[src/rtl/my_hack_pkg.sv]
// rtl/my_hack_pkg.sv - Hack instruction field positions, ALU control struct and comp codes
package my_hack_pkg;

  localparam int I_BIT    = 15;
  localparam int A_BIT    = 12;
  localparam int COMP_LSB = 6;
  localparam int DEST_LSB = 3;
  localparam int JUMP_LSB = 0;

  // Member order matches instruction[11:6] so a plain cast decodes the comp field.
  typedef struct packed {
    logic zx;
    logic nx;
    logic zy;
    logic ny;
    logic f;
    logic no;
  } alu_ctrl_t;

  localparam logic [5:0] COMP_ZERO   = 6'b101010;
  localparam logic [5:0] COMP_D      = 6'b001100;
  localparam logic [5:0] COMP_A      = 6'b110000;
  localparam logic [5:0] COMP_NEG1   = 6'b111010;
  localparam logic [5:0] COMP_APLUS1 = 6'b110111;

  function automatic alu_ctrl_t get_alu_ctrl(input logic [15:0] instr);
    return alu_ctrl_t'(instr[COMP_LSB +: 6]);
  endfunction

endpackage

[src/rtl/my_alu.sv]
// rtl/my_alu.sv - Hack ALU: optional zero/negate of each operand, add or and, optional negate of result
module my_alu
  import my_hack_pkg::*;
(
  input  logic [15:0] x,
  input  logic [15:0] y,
  input  alu_ctrl_t   ctrl,
  output logic [15:0] out,
  output logic        zr,
  output logic        ng
);

  logic [15:0] x_z, x_n, y_z, y_n, res;

  always_comb begin
    x_z = ctrl.zx ? 16'h0000 : x;
    x_n = ctrl.nx ? ~x_z : x_z;
    y_z = ctrl.zy ? 16'h0000 : y;
    y_n = ctrl.ny ? ~y_z : y_z;
    res = ctrl.f ? (x_n + y_n) : (x_n & y_n);
    out = ctrl.no ? ~res : res;
    zr  = (out == 16'h0000);
    ng  = out[15];
  end

endmodule

[src/rtl/my_mux16.sv]
// rtl/my_mux16.sv - 16-bit 2:1 multiplexer, out = sel ? b : a
module my_mux16 (
  input  logic [15:0] a,
  input  logic [15:0] b,
  input  logic        sel,
  output logic [15:0] out
);

  assign out = sel ? b : a;

endmodule

[src/rtl/my_pc.sv]
// rtl/my_pc.sv - 15-bit program counter, priority reset > load > inc, wraps at 0x7FFF
module my_pc #(
  parameter logic [14:0] RESET_PC = 15'd0
) (
  input  logic        clk,
  input  logic        reset,
  input  logic        load,
  input  logic        inc,
  input  logic [14:0] load_val,
  output logic [14:0] pc
);

  logic [14:0] pc_d, pc_q;

  always_comb begin
    pc_d = pc_q;
    if (load)
      pc_d = load_val;
    else if (inc)
      pc_d = pc_q + 15'd1;
  end

  always_ff @(posedge clk) begin
    if (reset)
      pc_q <= RESET_PC;
    else
      pc_q <= pc_d;
  end

  assign pc = pc_q;

endmodule

[src/rtl/my_cpu.sv]
// rtl/my_cpu.sv - single-cycle Hack CPU core: decode, A/D registers, jump logic, ALU control
module my_cpu
  import my_hack_pkg::*;
#(
  parameter logic [14:0] RESET_PC = 15'd0
) (
  input  logic        clk,
  input  logic        reset,
  input  logic [15:0] instruction,
  input  logic [15:0] inM,
  output logic [15:0] outM,
  output logic        writeM,
  output logic [14:0] addressM,
  output logic [14:0] pc
);

  logic [15:0] a_d, a_q, d_d, d_q;
  logic [15:0] y_operand;
  logic        is_c, dest_a, dest_d, dest_m;
  logic        j_lt, j_eq, j_gt;
  logic        zero, neg, pos, jump;
  logic        alu_zr, alu_ng;
  logic        unused_bits;

  assign is_c   = instruction[I_BIT];
  assign dest_a = instruction[DEST_LSB + 2];
  assign dest_d = instruction[DEST_LSB + 1];
  assign dest_m = instruction[DEST_LSB];
  assign j_lt   = instruction[JUMP_LSB + 2];
  assign j_eq   = instruction[JUMP_LSB + 1];
  assign j_gt   = instruction[JUMP_LSB];

  my_mux16 u_y_mux (
    .a   (a_q),
    .b   (inM),
    .sel (instruction[A_BIT]),
    .out (y_operand)
  );

  my_alu u_alu (
    .x    (d_q),
    .y    (y_operand),
    .ctrl (get_alu_ctrl(instruction)),
    .out  (outM),
    .zr   (alu_zr),
    .ng   (alu_ng)
  );

  // Flags come from outM directly so jumps never depend on the ALU's own flag outputs.
  assign zero = (outM == 16'h0000);
  assign neg  = outM[15];
  assign pos  = ~zero & ~neg;
  assign jump = is_c & ((j_lt & neg) | (j_eq & zero) | (j_gt & pos));

  assign writeM   = is_c & dest_m & ~reset;
  assign addressM = a_q[14:0];

  always_comb begin
    a_d = a_q;
    d_d = d_q;
    if (!is_c)
      a_d = instruction;
    else if (dest_a)
      a_d = outM;
    if (is_c && dest_d)
      d_d = outM;
  end

  always_ff @(posedge clk) begin
    if (reset) begin
      a_q <= 16'h0000;
      d_q <= 16'h0000;
    end else begin
      a_q <= a_d;
      d_q <= d_d;
    end
  end

  // Jump target is the pre-update A, even when the same instruction also writes A.
  my_pc #(
    .RESET_PC (RESET_PC)
  ) u_pc (
    .clk      (clk),
    .reset    (reset),
    .load     (jump),
    .inc      (1'b1),
    .load_val (a_q[14:0]),
    .pc       (pc)
  );

  assign unused_bits = ^{alu_zr, alu_ng, instruction[14:13]};

endmodule
[config.mk]
export PLATFORM = asap7
export DESIGN_NAME = my_cpu
export DESIGN_NICKNAME = d
export VERILOG_FILES = /design/src/rtl/my_hack_pkg.sv /design/src/rtl/my_alu.sv /design/src/rtl/my_mux16.sv /design/src/rtl/my_pc.sv /design/src/rtl/my_cpu.sv
export SDC_FILE = /design/constraint.sdc
export NUM_CORES = 1
export LEC_CHECK = 0
export ABC_AREA = 1
export BUFFER_PORTS_ARGS = -buffer_cell BUFx2_ASAP7_75t_R
export CORE_ASPECT_RATIO = 2
export CORE_MARGIN = 1
export CORE_UTILIZATION = 45
export CORNER = BC
export CTS_CLUSTER_SIZE = 10
export DETAILED_ROUTE_END_ITERATION = 10
export PLACE_DENSITY_LB_ADDON = 0.12
export SLEW_MARGIN = 40
export SYNTH_ARGS = -nofsm -noshare
export SYNTH_HDL_FRONTEND = slang
export SYNTH_SLANG_ARGS = --single-unit
[constraint.sdc]
# times in ps, capacitances in fF
create_clock -name clk -period 1150 [get_ports clk]
set_input_delay 172.5 -clock clk [delete_from_list [all_inputs] [get_ports clk]]
set_output_delay 172.5 -clock clk [all_outputs]
set_load 3 [all_outputs]
==> results of run 1 <==
[state kept, by name (all words and copies together) (netlist names)]
signal	count
a_q	16
d_q	16
u_pc.pc	15
[power groups by stage]
stage / Sequential, mW / Combinational, mW / Clock (mW)
CTS: 0.0757 / 0.193 / 0.0472
detailed placement: 0.0781 / 0.192 / 0
floorplan: 0.0775 / 0.166 / 0
global route: 0.0760 / 0.200 / 0.0490
global placement: 0.0780 / 0.192 / 0
finish: 0.0756 / 0.192 / 0.0473
[worst register-to-register path, stage by stage (launching register included)]
cell and delay (ps):
DFFHQNx1 37, INVx1 21, NOR2x2 15, INVx2 13, AOI21x1 15, INVx1 15, AOI21x1 13, FAx1 46
AND2x2 18, AO21x1 17, XOR2x2 29, NOR2x1 10, NAND2x1 16, NOR3x1 13, NAND2x1 15, NOR3x1 12
NAND3x1 15, NOR2x1 14, OAI21x1 76, OAI21x1 33, NOR2x2 10
[metal layers]
| layer | wire, µm | track usage | share of wire | up-vias |
|---|---|---|---|---|
| M5 | 46 | 0.01676 | 0.021 | 0 |
| M7 | 0 | 0 | 0 | - |
| M1 | - | - | - | 2572 |
| M3 | 1228 | 0.2358 | 0.56 | 259 |
| M2 | 811 | 0.2034 | 0.37 | 3654 |
| M6 | 0 | 0 | 0 | 0 |
| M4 | 118 | 0.01611 | 0.054 | 40 |
[worst max path at each step]
| stage | slack (ps) | end |
|---|---|---|
| after floorplan | 566 | outM[15] |
| after global placement | 412 | outM[12] |
| after detailed placement | 409 | outM[12] |
| after CTS | 408 | outM[12] |
| after global routing | 388 | outM[12] |
| final | 398 | outM[12] |
[placed cells by master, fill, tap and decap left out]
cell,n
NOR3x1,13
AO21x1,56
AO22x1,14
XOR2x2,55
INVx3,4
BUFx4,5
BUFx24,1
INVx1,95
XNOR2x2,5
DFFHQNx1,47
XOR2x1,1
OAI21x1,82
BUFx2,81
NOR2x2,18
FAx1,1
INVx6,2
AND3x1,4
INVx2,15
AND2x2,35
AND2x4,1
NAND2x1,51
NAND3x1,53
OA211x2,4
NOR2x1,82
NAND2x2,13
OA21x2,9
OR2x2,2
BUFx3,1
AOI21x1,70
[final cells by class]
type                       instances  share of cell area
inverter                         115             0.05616
timing repair buffer              81             0.06113
clock buffer                       7             0.01054
tap                              148             0.04456
sequential                        47              0.1415
multi-input combinational        569              0.6849
clock inverter                     1            0.001204
[cells by family after synthesis]
logic type,after synthesis,synth area share
xor+xnor,61,0.1078
buf+inv,167,0.1194
flops,47,0.1508
compound gates,235,0.2845
simple gates,272,0.3353
fa+ha+maj,1,0.002246
==> impl_metrics.tcl, run 1 <==
set metrics [dict create \
    status "complete, no violations" \
    endpoint_kind "primary output" \
    cp.depth 13 \
    root_buffer "BUFx4" \
    synth_area_leaders "DFFHQNx1 15%, OAI21x1 11%, XOR2x2 9.7%" \
    nets 854 \
    holdPathStages 2 \
    synth_top_area_frac 0.1508 \
    cp_num_buf_inv 4 \
    grt-ovfl-total 0 \
    p_sw_frac 0.4600 \
    place_area_um2 95.70 \
    tns_ps 0 \
    seq_area_frac_synth 0.1508 \
    drc 0 \
    rsz0062_at_grt "no" \
    cts_setup_buffers 0 \
    syn-instance-count 783 \
    ios 81 \
    vias 6525 \
    multi_input_area_um2 66.32 \
    cpLargestDelayFamily "buffers and inverters" \
    setup_violations 0 \
    ys_top_cells_by_count "95 x INVx1, 82 x NOR2x1, 82 x OAI21x1, 70 x AOI21x1, 56 x AO21x1" \
    clock_latency_ps 44 \
    drtAntennaViolNets 0 \
    area_growth_pct 6.562 \
    diodes 0 \
    cp.required_ps 978 \
    grt_pass1_wl_mm 3.300 \
    yosysMostFrequentCell "INVx1" \
    worstPathMaxFanout 34 \
    die_w_um 12.05 \
    slowest_stage "INVx3" \
    io_buffer_count 80 \
    ys_seq_elements 47 \
    fmax_ghz 1.330 \
    hold_end "d_q[6]$_SDFFE_PP0P_" \
    r2r_cells 20 \
    synth_cell_type_count 30 \
    hold_slack_ps 47.55 \
    cp-start-kind "input port" \
    cts_num_sinks 47 \
    p_int_mw 0.1702 \
    peakVddDrop_uv 1091 \
    power_frac_clock 0.150 \
    hp-class "flop to flop" \
    synthArstFlopShare 0 \
    place_congestion 0.5842 \
    r2r_slack_ps 691 \
    timing.rr.start "a_q[0]$_SDFFE_PP0P_" \
    slew_viol_final 0 \
    startpoint "instruction[8]" \
    htree_levels 2 \
    pwr-share-comb 0.610 \
    dieHeight_um 22.10 \
    worstPathCellList "BUFx2 -> INVx3 -> NAND3x1 -> AOI21x1 -> FAx1 -> NOR3x1 -> OAI21x1 -> NOR2x2 -> NAND2x2 -> INVx1 -> OAI21x1 -> NAND2x2 -> BUFx2" \
    cts_tree "done" \
    power_mw 0.3152 \
    worst_pin_slew_ps 178.5 \
    initial_utilization 0.4553 \
    cts_buffers 5 \
    hold_viol_final 0 \
    syn_area_um2 90.88 \
    period_needed_ps 751.8 \
    wirelength_mm 2.204 \
    dp_cells 960 \
    grt_pass1_vias 6022 \
    detailed_place_hpwl_mm 1.765 \
    ys_warn_count 1 \
    path_clk_slew_ps 21 \
    power.share.sequential 0.240 \
    cts_hold_buffers 0 \
    ctsResizeCount 0 \
    fin_area_um2 96.84 \
    grt_max_degree 35 \
    p_switching_mw 0.1450 \
    nFillCells 1154 \
    r2r_end "u_pc.pc[7]$_SDFF_PP0_" \
    fin_skew_ps 3.021 \
    drive_gt1_frac 0.3061 \
    fin_ws_ps 398.2 \
    clockBufferDepth 2 \
    synth_area_leader_cell "DFFHQNx1" \
    core_um2 199.6 \
    first_pass_iters 4 \
    vias_per_cell 6.741 \
    dr.first_iter.drc_count 74 \
    cap_violations 0 \
    crit_type "input port to primary output" \
    leakage_nw 57.23 \
    track_usage 0.09919 \
    synth_flop_cell "DFFHQNx1" \
    p_per_area_nw_per_um2 3255 \
    final_util 0.4852 \
    avgSynthCellArea_um2 0.1161 \
    synth_fp_nets 818 \
    layout.cells.non_filler 968 \
    rows 74 \
    crit_arrival_ps 579 \
    dp_slack_ps 408.8 \
    drt-wirelength-per-cell_um 2.277 \
    period_share 0.6537 \
    slew-limit-headroom 0.4421 \
    seqCellArea_um2 13.71 \
    min_from "d_q[6]$_SDFFE_PP0P_" \
    die_area_um2 266.2 \
    slowest_delay_ps 76 \
]
Note: power is estimated with default switching activity, not from simulation.
==> run 2: changes to the inputs <==
- clock period: 1150 -> 660 ps (I/O delays scaled with it)
==> run 2 against run 1 <==
First-iteration DRC count up 6.8%. Count of clock-buffer cells in the layout down 1. Total power up 75%. Sequential cell count unchanged. Clock power up 83%. Sequential power up 75%. Global-route usage up 0.20 points. Design area up 0.65%. Core utilization up 0.31 points. Clock skew up 1.0 ps. Critical path depth up 4.
==> impl_metrics.tcl, run 2 (synthesized netlist as in run 1, its figures left out) <==
set metrics [dict create \
    final_common_cell "INVx1" \
    slowest_delay_ps 37 \
    startpoint "instruction[9]" \
    final_util 0.4883 \
    io_buffer_count 80 \
    grt_pass1_wl_mm 3.369 \
    r2r_end "u_pc.pc[5]$_SDFF_PP0_" \
    cts_tree "done" \
    detailed_place_hpwl_mm 1.820 \
    fmax_ghz 1.891 \
    tns_ps 0 \
    worstPathMaxFanout 15 \
    ctsResizeCount 0 \
    m2Wirelength_um 812 \
    fin_skew_ps 4.059 \
    final_cell_mix "95 x INVx1, 82 x OAI21x1, 82 x NOR2x1" \
    slowest_stage "INVx3" \
    slew_viol_final 0 \
    place_congestion 0.6138 \
    timing.rr.start "a_q[0]$_SDFFE_PP0P_" \
    leakage_nw 57.60 \
    routed-wl-m4_um 124 \
    p_per_area_nw_per_um2 5676 \
    fin_ws_ps 131.1 \
    highest_layer "M5" \
    area_growth_pct 7.252 \
    drt-wirelength-per-cell_um 2.285 \
    cts_hold_buffers 0 \
    track_usage 0.1012 \
    dieHeight_um 22.10 \
    m3WireLength_mm 1.236 \
    power.share.sequential 0.238 \
    cts_num_sinks 47 \
    peakVddDrop_uv 1727 \
    power_frac_clock 0.157 \
    p_switching_mw 0.2575 \
    grt-ovfl-total 0 \
    first_pass_iters 3 \
    cp.required_ps 561 \
    p_sw_frac 0.4655 \
    grt_max_degree 34 \
    path_clk_slew_ps 23 \
    die_area_um2 266.2 \
    vias 6547 \
    drive_gt1_frac 0.3095 \
    drtAntennaViolNets 0 \
    die_w_um 12.05 \
    nets 858 \
    crit_arrival_ps 430 \
    endpoint_kind "primary output" \
    grt_pass1_vias 6087 \
    crit_type "input port to primary output" \
    dr.first_iter.drc_count 79 \
    hp-class "flop to flop" \
    root_buffer "BUFx4" \
    initial_utilization 0.4553 \
    r2r_slack_ps 215 \
    pwr-share-comb 0.605 \
    setup_violations 0 \
    rsz0062_at_grt "no" \
    diodes 0 \
    drc 0 \
    worst_pin_slew_ps 145.5 \
    cp-endpoint "outM[15]" \
    cap_violations 0 \
    vias_per_cell 6.736 \
    cts_buffers 5 \
    rows 74 \
    worstPathCellList "BUFx2 -> INVx3 -> OAI21x1 -> NOR3x1 -> OAI21x1 -> INVx2 -> NOR2x1 -> NAND2x2 -> OR2x2 -> AOI21x1 -> OAI21x1 -> AOI21x1 -> NOR2x1 -> NOR2x1 -> NOR2x2 -> INVx3 -> BUFx2" \
    core_um2 199.6 \
    htree_levels 2 \
    status "complete, no violations" \
    p_int_mw 0.2956 \
    cts_setup_buffers 0 \
    dp_slack_ps 107.2 \
    clock_latency_ps 46 \
    period_share 0.8014 \
    cp-start-kind "input port" \
    wirelength_mm 2.221 \
    ios 81 \
    period_needed_ps 528.9 \
    clockBufferDepth 2 \
    r2r_cells 21 \
    hold_viol_final 0 \
    slew-limit-headroom 0.5452 \
]
## run 2: cell types whose count changed in the layout (fill, tap and decap cells not counted)
cell and change:
CKINVDCx6p67 +1, BUFx2 -1, BUFx3 +4
## run 2: area by class of cell
| cell class | count | area [µm²] |
|---|---|---|
| repair buffers | 85 | 6.269 |
| multi-input cells | 569 | 66.32 |
| well taps | 148 | 4.316 |
| inverters | 115 | 5.438 |
| flip-flops and latches | 47 | 13.71 |
| fillers | 1171 | 102.1 |
| clock buffers | 6 | 0.9477 |
| clock inverters | 2 | 0.4666 |
## run 2: critical path, delay by kind of cell
kind / cells / cell delay, ps
AOI/OAI and AO/OA: 5 / 85
buffers and inverters: 5 / 111
and+or+nand+nor: 7 / 118
## run 2: power groups by stage
stage          sequential [mW]  clock [mW]  combinational, mW
3_5_place_dp             0.136           0              0.336
2_1_floorplan            0.135           0              0.290
5_1_grt                  0.132      0.0897              0.348
6_report                 0.132      0.0867              0.335
4_1_cts                  0.132      0.0871              0.337
3_3_place_gp             0.136           0              0.335
## run 2: worst min path at each step
| stage | startpoint | to | slack [ps] | depth (start not counted) |
|---|---|---|---|---|
| floorplan | d_q[15]$_SDFFE_PP0P_ | d_q[15]$_SDFFE_PP0P_ | 46 | 2 |
| global placement | d_q[14]$_SDFFE_PP0P_ | d_q[14]$_SDFFE_PP0P_ | 47 | 2 |
| detailed placement | d_q[9]$_SDFFE_PP0P_ | d_q[9]$_SDFFE_PP0P_ | 47 | 2 |
| CTS | d_q[14]$_SDFFE_PP0P_ | d_q[14]$_SDFFE_PP0P_ | 48 | 2 |
| global route | d_q[3]$_SDFFE_PP0P_ | d_q[3]$_SDFFE_PP0P_ | 49 | 2 |
| finish | d_q[6]$_SDFFE_PP0P_ | d_q[6]$_SDFFE_PP0P_ | 48 | 2 |
## run 2: through the flow
step,instance area [µm²],hold WS [ps],power [mW],std cells
floorplan,90.88,45.70,0.4249,783
global placement,96.05,46.70,0.4711,964
detailed placement,96.05,47.09,0.4718,964
CTS,97.47,47.81,0.5556,972
global route,97.47,49.25,0.5704,972
finish,97.47,48.01,0.5532,972
## run 2: layer usage
| layer | track usage | up-vias |
|---|---|---|
| M6 | 0 | 0 |
| M3 | 0.2402 | 262 |
| M7 | 0 | - |
| M2 | 0.2096 | 3661 |
| M1 | - | 2580 |
| M4 | 0.01493 | 44 |
| M5 | 0.01707 | 0 |
==> run 3: changes to the inputs <==
- clock period: 660 -> 460 ps (I/O delays scaled with it)
==> run 3 against run 2 <==
Design area is 1.1% higher. Count of clock-buffer cells in the layout increased by 1. Total power up 43%. Hold slack worse by 6.6 ps. Core utilization is 0.53 points higher. Sequential share of layout area down 0.15 points. Global-route usage hardly changed. First-iteration DRC count increased by 11%. Largest cell class unchanged. Largest power group unchanged.
==> impl_metrics.tcl, run 3 (synthesized netlist as in run 1, its figures left out) <==
set metrics [dict create \
    status "complete, no violations" \
    cts_tree "done" \
    diodes 0 \
    cts_hold_buffers 0 \
    pwr-share-comb 0.613 \
    dieHeight_um 22.10 \
    fin_skew_ps 3.744 \
    tns_ps 0 \
    fmax_ghz 2.255 \
    place_area_um2 97.39 \
    place_congestion 0.5754 \
    period_share 0.9641 \
    cts_setup_buffers 0 \
    period_needed_ps 443.5 \
    dr.first_iter.drc_count 88 \
    setup_violations 0 \
    drive_gt1_frac 0.3210 \
    worst_pin_slew_ps 121.8 \
    first_pass_iters 5 \
    ctsResizeCount 0 \
    r2r_cells 22 \
    p_sw_frac 0.4590 \
    drt-wirelength-per-cell_um 2.244 \
    p_int_mw 0.4268 \
    slew-limit-headroom 0.6193 \
    htree_levels 2 \
    grt_pass1_wl_mm 3.338 \
    wirelength_mm 2.213 \
    die_w_um 12.05 \
    vias_per_cell 6.666 \
    timing.rr.start "a_q[0]$_SDFFE_PP0P_" \
    drc 0 \
    cts_buffers 5 \
    power.share.sequential 0.240 \
    clock_latency_ps 45 \
    cap_violations 0 \
    startpoint "instruction[12]" \
    clockBufferDepth 2 \
    vias 6573 \
    rsz0062_at_grt "no" \
    p_switching_mw 0.3621 \
    peakVddDrop_uv 3432 \
    io_buffer_count 80 \
    ios 81 \
    root_buffer "BUFx4" \
    initial_utilization 0.4553 \
    crit_type "input port to primary output" \
    final_cell_mix "95 x INVx1, 82 x OAI21x1, 82 x NOR2x1" \
    worstPathMaxFanout 13 \
    slew_viol_final 0 \
    power_frac_clock 0.147 \
    die_area_um2 266.2 \
    path_clk_slew_ps 23 \
    rows 74 \
    drtAntennaViolNets 0 \
    leakage_nw 58.64 \
    cp-start-kind "input port" \
    grt_max_degree 34 \
    area_growth_pct 8.423 \
    final_common_cell "INVx1" \
    endpoint_kind "primary output" \
    fin_area_um2 98.53 \
    p_per_area_nw_per_um2 8008 \
    r2r_slack_ps 60 \
    cp.required_ps 391 \
    hold_viol_final 0 \
    track_usage 0.1009 \
    detailed_place_hpwl_mm 1.858 \
    hold_slack_ps 41.40 \
    nets 872 \
    cts_num_sinks 47 \
    crit_arrival_ps 375 \
    r2r_end "u_pc.pc[9]$_SDFF_PP0_" \
    grt_pass1_vias 6016 \
    grt-ovfl-total 0 \
    nFillCells 1176 \
    hp-class "input port to flop" \
    core_um2 199.6 \
    cp-endpoint "outM[15]" \
]
==> run 3: cell types whose count changed in the layout (fill, tap and decap cells not counted), sizes merged <==
cell     change
CKINVDC      -1
BUF         +15
==> run 3: worst min-delay path by stage <==
stage                               startpoint              endpoint  slack, ps  depth (start not counted)
after global placement    d_q[13]$_SDFFE_PP0P_  d_q[13]$_SDFFE_PP0P_         46                          2
after floorplan           d_q[15]$_SDFFE_PP0P_  d_q[15]$_SDFFE_PP0P_         46                          2
after CTS                      instruction[15]  a_q[15]$_SDFFE_PP0P_         41                          2
final                          instruction[15]  a_q[15]$_SDFFE_PP0P_         41                          2
after detailed placement   d_q[5]$_SDFFE_PP0P_   d_q[5]$_SDFFE_PP0P_         47                          2
after global routing           instruction[15]  a_q[15]$_SDFFE_PP0P_         41                          2
==> run 3: per-layer routing <==
| layer | wire [µm] | global-route usage |
|---|---|---|
| M4 | 116 | 0.01685 |
| M5 | 61 | 0.02072 |
| M2 | 823 | 0.2137 |
| M7 | 0 | 0 |
| M3 | 1212 | 0.2311 |
| M6 | 0 | 0 |
==> run 3: per-stage QoR <==
stage / std cells / total power, mW / util / worst slack [ps]
floorplan: 783 / 0.6097 / - / 26.32
global placement: 978 / 0.6794 / 0.4879 / 11.09
detailed placement: 978 / 0.6804 / 0.4879 / 9.331
CTS: 986 / 0.7932 / 0.4936 / 20.09
global route: 986 / 0.8137 / 0.4936 / 1.208
finish: 986 / 0.7890 / 0.4936 / 16.49
==> run 3: cell type report <==
class	count	area, µm²	area share
Clock buffer	7	1.021	0.01036
Sequential cell	47	13.71	0.1391
Clock inverter	1	0.1166	0.001184
Tap cell	148	4.316	0.04380
Multi-Input combinational cell	569	66.32	0.6731
Inverter	115	5.438	0.05519
Timing Repair Buffer	99	7.611	0.07724
==> run 3: power by group through the flow <==
stage               clock, mW  combinational, mW  sequential, mW
finish                  0.116              0.484           0.189
CTS                     0.117              0.486           0.190
global route            0.120              0.503           0.191
global placement            0              0.484           0.196
detailed placement          0              0.485           0.196
floorplan                   0              0.416           0.194
==> run 3: critical path, cell delays in order <==
cell and delay [ps]:
BUFx2 29, INVx6 10, BUFx3 27, NAND2x1 25
INVx2 11, OAI21x1 12, AOI21x1 16, INVx1 14
AO21x1 20, INVx1 12, AOI21x1 13, AOI21x1 14
OAI21x1 13, AOI21x1 9, NOR2x1 12, AND2x2 20
NOR2x2 11, INVx3 10, BUFx2 18
